## config.mk

```make
export PLATFORM = asap7
export DESIGN_NAME = breath_pwm_multi
export DESIGN_NICKNAME = d
export VERILOG_FILES = /design/src/rtl/breath_pwm_multi.sv
export SDC_FILE = /design/constraint.sdc
export NUM_CORES = 1
export LEC_CHECK = 0
export BUFFER_PORTS_ARGS = -buffer_cell BUFx2_ASAP7_75t_R
export CAP_MARGIN = 5
export CORE_AREA = 2 2 14.7 11.1
export CORNER = WC
export DETAILED_ROUTE_END_ITERATION = 12
export DIE_AREA = 0 0 16.7 13.1
export GPL_ROUTABILITY_DRIVEN = 0
export PLACE_DENSITY = 0.61
export SKIP_CTS_REPAIR_TIMING = 1
export SLEW_MARGIN = 20
export SYNTH_ARGS = -nofsm -noshare
export SYNTH_HDL_FRONTEND = slang
export SYNTH_SLANG_ARGS = --single-unit
```

## constraint.sdc

```tcl
# times in ps, capacitances in fF
create_clock -name sysclk -period 590 [get_ports sysclk]
set_input_delay 0 -clock sysclk [delete_from_list [all_inputs] [get_ports sysclk]]
set_output_delay 0 -clock sysclk [all_outputs]
set_load 5 [all_outputs]
```

## src/rtl/breath_pwm_multi.sv

```systemverilog
// Multi-channel breathing PWM: arithmetic triangle duty, per-channel phase, prescaler, 4 modes.
// Outputs registered one cycle after the PWM count; `BREATH_GAMMA_EN squares the duty for ~gamma 2.
module breath_pwm_multi #(
  parameter int PWM_W      = 6,
  parameter int IDX_W      = 6,
  parameter int NUM_CH     = 4,
  parameter int PRESCALE_W = 8
) (
  input  logic                  sysclk,
  input  logic                  reset,
  input  logic                  enable,
  input  logic [1:0]            mode,
  input  logic [PRESCALE_W-1:0] prescale,
  output logic [NUM_CH-1:0]     pwm_out,
  output logic                  period_tick
);

  localparam logic [1:0] MODE_OFF     = 2'b00;
  localparam logic [1:0] MODE_SOLID   = 2'b01;
  localparam logic [1:0] MODE_BREATHE = 2'b10;
  localparam logic [1:0] MODE_BLINK   = 2'b11;

  localparam int TRI_W = IDX_W - 1;
  localparam int REP   = PWM_W / TRI_W + 1;
  localparam int STEP  = (1 << IDX_W) / NUM_CH;

  logic [PRESCALE_W-1:0]         presc_q, presc_d;
  logic [PWM_W-1:0]              cnt_q, cnt_d;
  logic [IDX_W-1:0]              base_q, base_d;
  logic [1:0]                    mode_q, mode_d;
  logic [NUM_CH-1:0][PWM_W-1:0]  duty_q, duty_d;
  logic [NUM_CH-1:0]             blink_q, blink_d;
  logic [NUM_CH-1:0]             pwm_q, pwm_d;
  logic                          ptick_q;

  logic                          tick;
  logic                          period_end;
  logic [NUM_CH-1:0][PWM_W-1:0]  duty_c;
  logic [NUM_CH-1:0]             msb_c;

  assign tick       = enable && (presc_q >= prescale);
  assign period_end = tick && (cnt_q == {PWM_W{1'b1}});

  for (genvar c = 0; c < NUM_CH; c++) begin : g_ch
    logic [IDX_W-1:0]       idx;
    logic [TRI_W-1:0]       tri_v;
    logic [REP*TRI_W-1:0]   rep;
    logic [PWM_W-1:0]       lin;

    assign idx   = base_q + IDX_W'(c * STEP);
    assign tri_v = idx[IDX_W-1] ? ~idx[TRI_W-1:0] : idx[TRI_W-1:0];
    // Repeating the triangle bits stretches it to full scale: 0 -> 0, all-ones -> all-ones.
    assign rep   = {REP{tri_v}};
    assign lin   = PWM_W'(rep >> (REP*TRI_W - PWM_W));
    assign msb_c[c] = idx[IDX_W-1];
`ifdef BREATH_GAMMA_EN
    logic [2*PWM_W-1:0] sq;
    assign sq        = {{PWM_W{1'b0}}, lin} * {{PWM_W{1'b0}}, lin};
    assign duty_c[c] = PWM_W'(sq >> PWM_W);
`else
    assign duty_c[c] = lin;
`endif
  end

  always_comb begin
    presc_d = presc_q;
    cnt_d   = cnt_q;
    base_d  = base_q;
    mode_d  = mode_q;
    duty_d  = duty_q;
    blink_d = blink_q;
    if (enable) presc_d = tick ? '0 : presc_q + PRESCALE_W'(1);
    if (tick)   cnt_d   = cnt_q + PWM_W'(1);
    // Latching only here keeps duty/mode changes aligned to period boundaries.
    if (period_end) begin
      base_d  = base_q + IDX_W'(1);
      mode_d  = mode;
      duty_d  = duty_c;
      blink_d = msb_c;
    end
  end

  always_comb begin
    pwm_d = '0;
    if (enable) begin
      case (mode_q)
        MODE_OFF:     pwm_d = '0;
        MODE_SOLID:   pwm_d = '1;
        MODE_BREATHE: for (int c = 0; c < NUM_CH; c++) pwm_d[c] = (cnt_q < duty_q[c]);
        MODE_BLINK:   pwm_d = blink_q;
        default:      pwm_d = '0;
      endcase
    end
  end

  always_ff @(posedge sysclk or posedge reset) begin
    if (reset) begin
      presc_q <= '0;
      cnt_q   <= '0;
      base_q  <= '0;
      mode_q  <= MODE_OFF;
      duty_q  <= '0;
      blink_q <= '0;
      pwm_q   <= '0;
      ptick_q <= 1'b0;
    end else begin
      presc_q <= presc_d;
      cnt_q   <= cnt_d;
      base_q  <= base_d;
      mode_q  <= mode_d;
      duty_q  <= duty_d;
      blink_q <= blink_d;
      pwm_q   <= pwm_d;
      ptick_q <= period_end;
    end
  end

  assign pwm_out     = pwm_q;
  assign period_tick = ptick_q;

endmodule

```

### Word-level counts from Yosys, hierarchy flattened

Index checks and enable logic that the tools add are counted.

* input port bits: 13
* register bits: 55
* word-level logic and storage cells: 40

* mux-type cells: 7
* bitwise logic cells: 4
* eq/ne operators: 4
* add/sub/neg operators: 6
* $lt $le $gt $ge: 5
* reduce and logical (&&, ||, !) cells: 3

Operator list (number)
* less-than comparator 6 bit: 4
* 2-to-1 mux 5 bit: 4
* inverter 5 bit: 4
* case mux 4 bit (4 select lines): 1
* adder 6 x 1 -> 6 bit, second input constant: 2
* adder 6 bit, second input constant: 2
* adder 8 x 1 -> 8 bit, second input constant: 1
* greater-or-equal comparator 8 bit: 1
* 2-to-1 mux 8 bit: 1
* adder 6 x 5 -> 6 bit, second input constant: 1
* == test 6 bit, second input constant: 1
* == test 2 bit, second input constant: 2
* 2-to-1 mux 4 bit: 1
* == test 2 x 1 -> 1 bit, second input constant: 1
* logical AND 1 bit: 2
* zero test 2 bit: 1

### Depth between registers and ports, before layout

Gate-level depths: netlist of the first run.

* word-level depth: 3
* gate-level depth with buffers: 8
* mapped depth without buffers: 6

### Worst setup path before layout of the first run

OpenSTA, ideal clock, no wires.

* kind: register to register
* start: register cnt_q[0]
* end: register base_q[1]
* buffers on the path: 2
* cell stages (with the launch flop): 9
* setup slack: 134.3 ps
* data arrival time: 421.7 ps
* setup time: 34.0 ps
* data required time: 556.0 ps
* period minus slack after synthesis: 455.7 ps
* cell sequence: DFFASRHQNx1 BUFx6f OR4x2 OR2x2 OR3x1 AO21x2 BUFx6f OAI21x1 OA21x2

* longest elaborated chain between the ends: 2

RTL lines
* start, declared: RTL line 28 `logic [PWM_W-1:0] cnt_q, cnt_d;`
* start signal, assigned: RTL line 108 `cnt_q <= cnt_d;`
* == test 6 bit: RTL line 42 `assign period_end = tick && (cnt_q == {PWM_W{1'b1}});`
* logical AND 1 bit: RTL line 42
* end signal, assigned: RTL line 109 `base_q <= base_d;`
* end, declared: RTL line 29 `logic [IDX_W-1:0] base_q, base_d;`

No other way between the ends.
A chain may end at the register's enable or synchronous reset.

### Worst setup path in the final report of the first run

* start: register cnt_q[2]
* end: register mode_q[1]

* longest elaborated chain between the ends: 2

RTL lines
* == test 6 bit: RTL line 42
* logical AND 1 bit: RTL line 42
* end signal, assigned: RTL line 110 `mode_q <= mode_d;`
* end, declared: RTL line 30 `logic [1:0] mode_q, mode_d;`

No other way between the ends.

==> results.toml, run 1 <==
[run_status]
status = "completed"

[drt]
drt-m2-wl_microns = 337
wire_per_inst_microns = 1.78
firstDrtPassIters = 2
ant_nets = 0
post-route-drc-count = 0
num_vias = 2585
via_per_inst = 6.51
m3WireLength_microns = 297
m4_length_microns = 55
drt_iter0_drc = 75
routed_wl_microns = 706

[synthesis]
synth_seq_cells = 47
synth_cells = 253
synthesis.area_sq_um = 39.7
syn_area_per_cell_sq_um = 0.157
synth_top_area_share_pct = 44.9
synth_area_leaders = "DFFASRHQNx1, XOR2x2, OA21x2, INVx1, OA31x2"
synth_common_cells = "DFFASRHQNx1, INVx1, OA21x2, XOR2x2"
ys_seq_area_share_pct = 44.9
synth_cell_types = 38
yosysMostFrequentCell = "DFFASRHQNx1"
yosys_warnings = 1
async_flop_share_pct = 100
synth_flop_cell = "DFFASRHQNx1"
synth_top_cell_by_area = "DFFASRHQNx1"

[global_route]
grt.m2_usage_pct = 10.7
m3_usage_pct = 6.39
grt_pass1_vias = 2163
grt_pass1_wl_microns = 1110
gr-max-usage-layer = "M2"
grt_overflow_total = 0
grt_usage_pct = 3.95
use_m4_pct = 1.22
grt_max_degree = 34

[placement]
dp_hpwl_microns = 539
io_buffers = 17
pre_cts_ws_ps = 81.6

[setup_path]
worst_setup_path_start_kind = "register"
critPathMaxFanout = 22
arrival_ps = 583
crit_chain = "OR4x2 -> OR2x2 -> OR3x1 -> AO21x2 -> BUFx3 -> NAND2x1 -> OA21x2 -> BUFx2"
critical_path_class = "reg2reg"
reg2reg_from = "cnt_q[2]"
critPathRequiredTime_ps = 646
critPathMaxStageDelay_ps = 123
critical_path.startpoint = "cnt_q[2]"
critPathCaptureType = "register"
crit_slowest_cell = "DFFASRHQNx1"

[pwr]
p_sw_share_pct = 35.7
power.leakage_nw = 403
pwr-share-seq_pct = 41.3
vdd_ir_drop_max_mv = 1.61
switchingPower_w = 0.000115
power_w = 0.000324
combPwrFrac_pct = 44.5
power.density_nw_per_um2 = 7110
internal-power_w = 0.000208
p_clk_share_pct = 14.2

[sta]
worst_slew_pin_slew_ps = 230
max_freq_mhz = 1900
fin_ws_ps = 62.6
fin_crit_ps = 527
fin_crit_sh_pct = 89.4
rsz0062_at_grt = "false"
finalHoldViolCount = 0
clock_skew_ps = 5.48
finalSetupTns_ps = 0
slew_violations = 0
setup_viol = 0
slew_headroom_pct = 28.0

[worst_hold_path]
min_path_type = "in2async"

[floorplan]
die_h_microns = 13.1
die_area_sq_um = 219
initial_core_util_pct = 35.3
pin_count = 18
num_rows = 33
core-area_sq_um = 113
die_x_microns = 16.7

[clock_tree]
cts_root_buf = "BUFx4"
clock_path_buffers = 2
numCtsBuffers = 5
worstSkewPairLatency_ps = 83
cts_sinks = 47
clk_pin_slew_ps = 40
cts-htree-levels = 2
cts_tree = "built"

[cells_and_area]
drive_gt1_share_pct = 38.7
final_nets = 343
n_antenna_cell = 0
regArea_sq_um = 17.8
syn2layout_area_growth_pct = 14.7
n_fill_cell = 531
multiInputGateArea_sq_um = 18.6

[flow_run]
maxCapViolCount = 0
==> registers in the layout, indices dropped and copies added (netlist names) <==
signal	cells
cnt_q	6
mode_q	2
presc_q	8
period_tick	1
duty_q	20
pwm_out	4
base_q	6
==> layer usage <==
layer / vias to the layer above / share of wire, %
M1: 964 / -
M7: - / 0
M4: 14 / 7.8
M6: 0 / 0
M3: 118 / 42
M2: 1489 / 48
M5: 0 / 2.1
==> path summary, 6_finish.rpt <==
check	end	slack [ps]	cells after the start
max	mode_q[1]	63	8
min	mode_q[1]	19	4
max reg2reg	mode_q[1]	63	8
min reg2reg	duty_q[8]	86	1
max in group asynchronous	duty_q[9]	415	5
min in group sysclk	presc_q[3]	21	4
==> layout make-up <==
class / count / share of cell area (%)
well taps: 66 / 4.23
tie cells: 47 / 4.51
multi-input cells: 160 / 41.0
inverters: 33 / 3.27
flip-flops and latches: 47 / 39.1
clock buffers: 7 / 1.95
clock inverters: 1 / 0.160
repair buffers: 36 / 5.80
==> per-stage QoR <==
step           area (sq um)  std cells  util, %  hold WS, ps
3_5_place_dp           43.7        377     38.8         38.4
2_1_floorplan          41.7        299        -         14.8
5_1_grt                45.5        397     40.4         21.4
3_3_place_gp           43.7        377     38.8         37.7
6_report               45.5        397     40.4         18.7
4_1_cts                44.7        385     39.7        -57.3
==> cells in the final DEF (no fill, tap or decap), types with 2 or more instances in the layout <==
cell type    instances
OAI22x1              3
AOI21x1             11
OA211x2              4
AND2x2              11
OA21x2              15
BUFx4                5
BUFx2               35
OR2x2                4
AO21x1              11
AO221x1              2
OR4x2                2
AO21x2               9
OAI21x1              5
NAND2x1              9
NOR2x1              11
XOR2x2              14
OA31x2               6
MAJx2                6
INVx3                2
OR3x1               10
INVx1               31
OA22x2               4
XNOR2x2              4
AO22x1               3
AND4x1               2
AND3x1               4
DFFASRHQNx1         47
OR4x1                4
TIEHIx1             47
==> power groups by stage <==
stage | Combinational [W] | Sequential [W] | Clock (W)
finish | 0.000144 | 0.000134 | 0.0000460
global route | 0.000150 | 0.000136 | 0.0000493
CTS | 0.000141 | 0.000134 | 0.0000472
detailed placement | 0.000141 | 0.000136 | 0
global placement | 0.000140 | 0.000135 | 0
floorplan | 0.000134 | 0.000128 | 0
==> logic make-up (layout without fill, tap and decap cells) <==
group           count (synthesis)  in the layout  synth area share [%]
compound gates                 77             77                  24.1
xor+xnor                       19             19                  7.71
fa+ha+maj                       6              6                  1.98
buf+inv                        45             77                  8.04
flops                          47             47                  44.9
other cells                     1             47                 0.110
simple gates                   58             58                  13.2
==> critical path, delay by kind of cell, from the launching register on <==
family | cells | cell delay [ps]
buffers and inverters | 2 | 84
DFF | 1 | 123
and+or+nand+nor | 4 | 211
AOI/OAI and AO/OA | 2 | 77
Power figures use the tool's default switching activity.
==> inputs of run 2 (changes only) <==
--- a/config.mk
+++ b/config.mk
@@ -5,7 +5,7 @@
 export SDC_FILE = /design/constraint.sdc
 export NUM_CORES = 1
 export LEC_CHECK = 0
-export BUFFER_PORTS_ARGS = -buffer_cell BUFx2_ASAP7_75t_R
+export BUFFER_PORTS_ARGS = -buffer_cell BUFx3_ASAP7_75t_R
 export CAP_MARGIN = 5
 export CORE_AREA = 2 2 14.7 11.1
 export CORNER = WC
==> results.toml, run 2 (same netlist as run 1, synthesis figures left out) <==
[sta]
max_freq_mhz = 1950
rsz0062_at_grt = "false"
fin_crit_sh_pct = 87.1
setup_viol = 0
fin_ws_ps = 76.2
fin_crit_ps = 514
slew_headroom_pct = 46.6
finalSetupTns_ps = 0
fin_hold_ws_ps = 0.199
finalHoldViolCount = 0
worst_slew_pin_slew_ps = 171
slew_violations = 0
clock_skew_ps = 5.03

[clock_tree]
clk_pin_slew_ps = 40
cts_root_buf = "BUFx4"
numCtsBuffers = 5
cts_sinks = 47
cts_tree = "built"
clock_path_buffers = 2
worstSkewPairLatency_ps = 84
cts-htree-levels = 2

[setup_path]
crit_chain = "OR4x2 -> OR2x2 -> OR3x1 -> AO21x2 -> BUFx3 -> NOR2x1 -> AO21x2"
arrival_ps = 571
critPathCaptureType = "register"
crit_slowest_cell = "DFFASRHQNx1"
cpMostUsedCell = "AO21x2"
critPathRequiredTime_ps = 648
worst_setup_path_start_kind = "register"
path_delay_family = "simple AND/OR/NAND/NOR gates"
critical_path_class = "reg2reg"
critPathMaxFanout = 13
critPathMaxStageDelay_ps = 121
path_buf_inv = 1

[drt]
post-route-drc-count = 0
drt-m2-wl_microns = 336
m4_length_microns = 44
wire_per_inst_microns = 1.79
routed_wl_microns = 713
m3WireLength_microns = 312
firstDrtPassIters = 4
drt_iter0_drc = 78
num_vias = 2533
via_per_inst = 6.36
highest_layer = "M5"
ant_nets = 0

[cells_and_area]
n_fill_cell = 529
largest_reg_flops = 20
top_regs = "duty_q: 20 flops, presc_q: 8 flops"
final_nets = 344
multiInputGateArea_sq_um = 18.6
regArea_sq_um = 17.8
syn2layout_area_growth_pct = 16.1
final_util_pct = 40.9
top_register = "duty_q"
n_antenna_cell = 0
drive_gt1_share_pct = 38.9
layout_common_cells = "DFFASRHQNx1, TIEHIx1, INVx1"

[floorplan]
initial_core_util_pct = 35.3
core-area_sq_um = 113
die_x_microns = 16.7
die_area_sq_um = 219
die_h_microns = 13.1
num_rows = 33
pin_count = 18

[flow_run]
maxCapViolCount = 0

[global_route]
grt_overflow_total = 0
grt_max_degree = 26
grt_pass1_wl_microns = 1150
grt_usage_pct = 4.09
grt_pass1_vias = 2267

[placement]
io_buffers = 17
pre_cts_ws_ps = 82.7
dp_hpwl_microns = 534

[pwr]
switchingPower_w = 0.000116
vdd_ir_drop_max_mv = 1.76
power_w = 0.000332
combPwrFrac_pct = 44.5
power.leakage_nw = 420
pwr-share-seq_pct = 39.7
p_clk_share_pct = 15.8
internal-power_w = 0.000216
power.density_nw_per_um2 = 7210
p_sw_share_pct = 35.0

[run_status]
status = "completed"

[worst_hold_path]
min_path_type = "in2async"
## run 2: changes by cell type in the layout (fill, tap and decap cells not counted), sizes merged
cell  change
BUF       +2
INV       -1
## run 2: stage by stage
stage,std cells,area (sq um)
after CTS,386,45.2
after floorplan,299,41.7
after global routing,398,46.1
after detailed placement,378,44.1
final,398,46.1
after global placement,378,44.1
## run 2: power groups by stage
stage               Sequential, W  Clock [W]  Combinational [W]
finish                   0.000132  0.0000526           0.000148
global route             0.000134  0.0000554           0.000156
CTS                      0.000132  0.0000532           0.000145
detailed placement       0.000134          0           0.000145
global placement         0.000134          0           0.000145
floorplan                0.000128          0           0.000134
## run 2: path summary, 6_finish.rpt
kind,slack (ps),cells past startpoint,endpoint,from
worst max-delay path,76,7,duty_q[21],cnt_q[2]
worst max register to register,76,7,duty_q[21],cnt_q[2]
max in group asynchronous,419,5,duty_q[7],reset
worst min-delay path,0.2,4,presc_q[0],reset
min in group sysclk,15,4,presc_q[3],prescale[7]
worst min register to register,84,1,duty_q[1],duty_q[1]
## run 2: final cells by class
cell class	instances	area share, %
Inverter	33	3.23
Tap cell	66	4.18
Clock buffer	8	2.44
Sequential cell	47	38.7
Multi-Input combinational cell	160	40.5
Tie cell	47	4.46
Timing Repair Buffer	37	6.58
## run 2: layer usage
layer,GRT usage (%),vias to the layer above
M6,0,0
M5,1.36,0
M7,0,-
M2,10.6,1450
M4,1.10,20
M3,7.01,98
M1,-,965
## run 2: tightest hold or removal path: stages
cell   delay [ps]
BUFx2          23
BUFx3          24
BUFx2          27
INVx2          65
==> inputs of run 3 (changes only) <==
--- a/config.mk
+++ b/config.mk
@@ -7,12 +7,15 @@
 export LEC_CHECK = 0
 export BUFFER_PORTS_ARGS = -buffer_cell BUFx3_ASAP7_75t_R
 export CAP_MARGIN = 5
+export CELL_PAD_IN_SITES_DETAIL_PLACEMENT = 1
+export CELL_PAD_IN_SITES_GLOBAL_PLACEMENT = 1
 export CORE_AREA = 2 2 14.7 11.1
 export CORNER = WC
+export CTS_CLUSTER_SIZE = 30
 export DETAILED_ROUTE_END_ITERATION = 12
 export DIE_AREA = 0 0 16.7 13.1
 export GPL_ROUTABILITY_DRIVEN = 0
-export PLACE_DENSITY = 0.61
+export PLACE_DENSITY = 0.7
 export SKIP_CTS_REPAIR_TIMING = 1
 export SLEW_MARGIN = 20
 export SYNTH_ARGS = -nofsm -noshare
==> results.toml, run 3 (same netlist as run 1, synthesis figures left out) <==
[setup_path]
critical_path_class = "reg2reg"
arrival_ps = 578
crit_slowest_cell = "DFFASRHQNx1"
critPathRequiredTime_ps = 646
critPathCaptureType = "register"
reg2reg_from = "cnt_q[2]"
worst-r2r-cell-count = 8
crit_chain = "OR4x2 -> OR2x2 -> OR3x1 -> AO21x2 -> BUFx6f -> NAND2x1 -> OA21x2 -> BUFx2"
cp-endpoint = "mode_q[1]"
critPathMaxFanout = 38
critical_path.startpoint = "cnt_q[2]"
ff2ff_setup_slack_ps = 68
critPathMaxStageDelay_ps = 122
worst_setup_path_start_kind = "register"
r2r_end = "mode_q[1]"

[cells_and_area]
largest_reg_flops = 20
syn2layout_area_growth_pct = 15.0
regArea_sq_um = 17.8
top_regs = "duty_q: 20 flops, presc_q: 8 flops"
n_antenna_cell = 0
layout_common_cells = "DFFASRHQNx1, TIEHIx1, INVx1"
n_fill_cell = 656
final_nets = 341
fin_area_sq_um = 45.7
multiInputGateArea_sq_um = 18.6
drive_gt1_share_pct = 38.3
top_register = "duty_q"

[clock_tree]
numCtsBuffers = 5
cts_tree = "built"
clock_path_buffers = 2
cts_sinks = 47
clk_pin_slew_ps = 38
worstSkewPairLatency_ps = 82
cts-htree-levels = 2
cts_root_buf = "BUFx4"

[global_route]
grt_pass1_wl_microns = 1190
grt_max_degree = 39
grt_pass1_vias = 2306
grt_usage_pct = 4.26
grt_overflow_total = 0

[sta]
fin_crit_ps = 522
max_freq_mhz = 1920
worst_slew_pin_slew_ps = 214
slew_headroom_pct = 33.1
clock_skew_ps = 5.16
finalSetupTns_ps = 0
setup_viol = 0
fin_crit_sh_pct = 88.5
finalHoldViolCount = 0
slew_violations = 0
rsz0062_at_grt = "false"

[drt]
post-route-drc-count = 0
via_per_inst = 6.51
drt_iter0_drc = 97
routed_wl_microns = 749
firstDrtPassIters = 3
wire_per_inst_microns = 1.90
num_vias = 2573
ant_nets = 0

[floorplan]
die_h_microns = 13.1
die_area_sq_um = 219
initial_core_util_pct = 35.3
die_x_microns = 16.7
pin_count = 18
num_rows = 33
core-area_sq_um = 113

[placement]
place_area_sq_um = 43.9
io_buffers = 17
dp_hpwl_microns = 566

[pwr]
power_w = 0.000324
power.leakage_nw = 410
power.density_nw_per_um2 = 7100
vdd_ir_drop_max_mv = 1.48

[worst_hold_path]
min_path_type = "in2async"

[flow_run]
maxCapViolCount = 0

[run_status]
status = "completed"
## run 3: changes by cell type in the layout (fill, tap and decap cells not counted), sizes merged
cell	change
BUF	-3
## run 3: stage by stage
| step | setup slack, ps | hold slack [ps] | util [%] | cells |
|---|---|---|---|---|
| floorplan | 134 | 14.8 | - | 299 |
| global placement | 83.6 | 27.1 | 39.0 | 375 |
| detailed placement | 82.6 | 27.8 | 39.0 | 375 |
| CTS | 77.7 | -68.9 | 39.8 | 383 |
| global route | 55.2 | 18.1 | 40.6 | 395 |
| finish | 67.9 | 13.0 | 40.6 | 395 |
## run 3: power breakdown
group	internal, W	leakage [nW]	total, W	switching (W)
clock network	0.0000222	15.8	0.0000448	0.0000226
logic	0.0000797	279	0.000144	0.0000641
registers	0.000106	116	0.000135	0.0000290
total	0.000208	410	0.000324	0.000116
## run 3: area by class of cell
class | count | area share (%)
Clock buffer | 8 | 2.04
Inverter | 33 | 3.26
Multi-Input combinational cell | 160 | 40.8
Sequential cell | 47 | 39.0
Tap cell | 66 | 4.21
Tie cell | 47 | 4.50
Timing Repair Buffer | 34 | 6.13
## run 3: worst min path at each step
| stage | to | start | cells after the start |
|---|---|---|---|
| floorplan | mode_q[0] | mode[0] | 1 |
| global placement | presc_q[2] | enable | 2 |
| detailed placement | presc_q[2] | enable | 2 |
| CTS | presc_q[2] | enable | 2 |
| global route | duty_q[15] | reset | 4 |
| finish | pwm_out[0] | reset | 4 |
## run 3: metal layers
| metal | track usage [%] | wire (microns) |
|---|---|---|
| M7 | 0 | 0 |
| M6 | 0 | 0 |
| M5 | 1.26 | 18 |
| M4 | 1.31 | 46 |
| M3 | 7.48 | 332 |
| M2 | 10.8 | 352 |
## run 3: critical path: cells and delay by family, from the launching register on
| family | cells | cell delay, ps |
|---|---|---|
| flops | 1 | 122 |
| buf+inv | 2 | 75 |
| simple gates | 4 | 211 |
| compound gates | 2 | 77 |
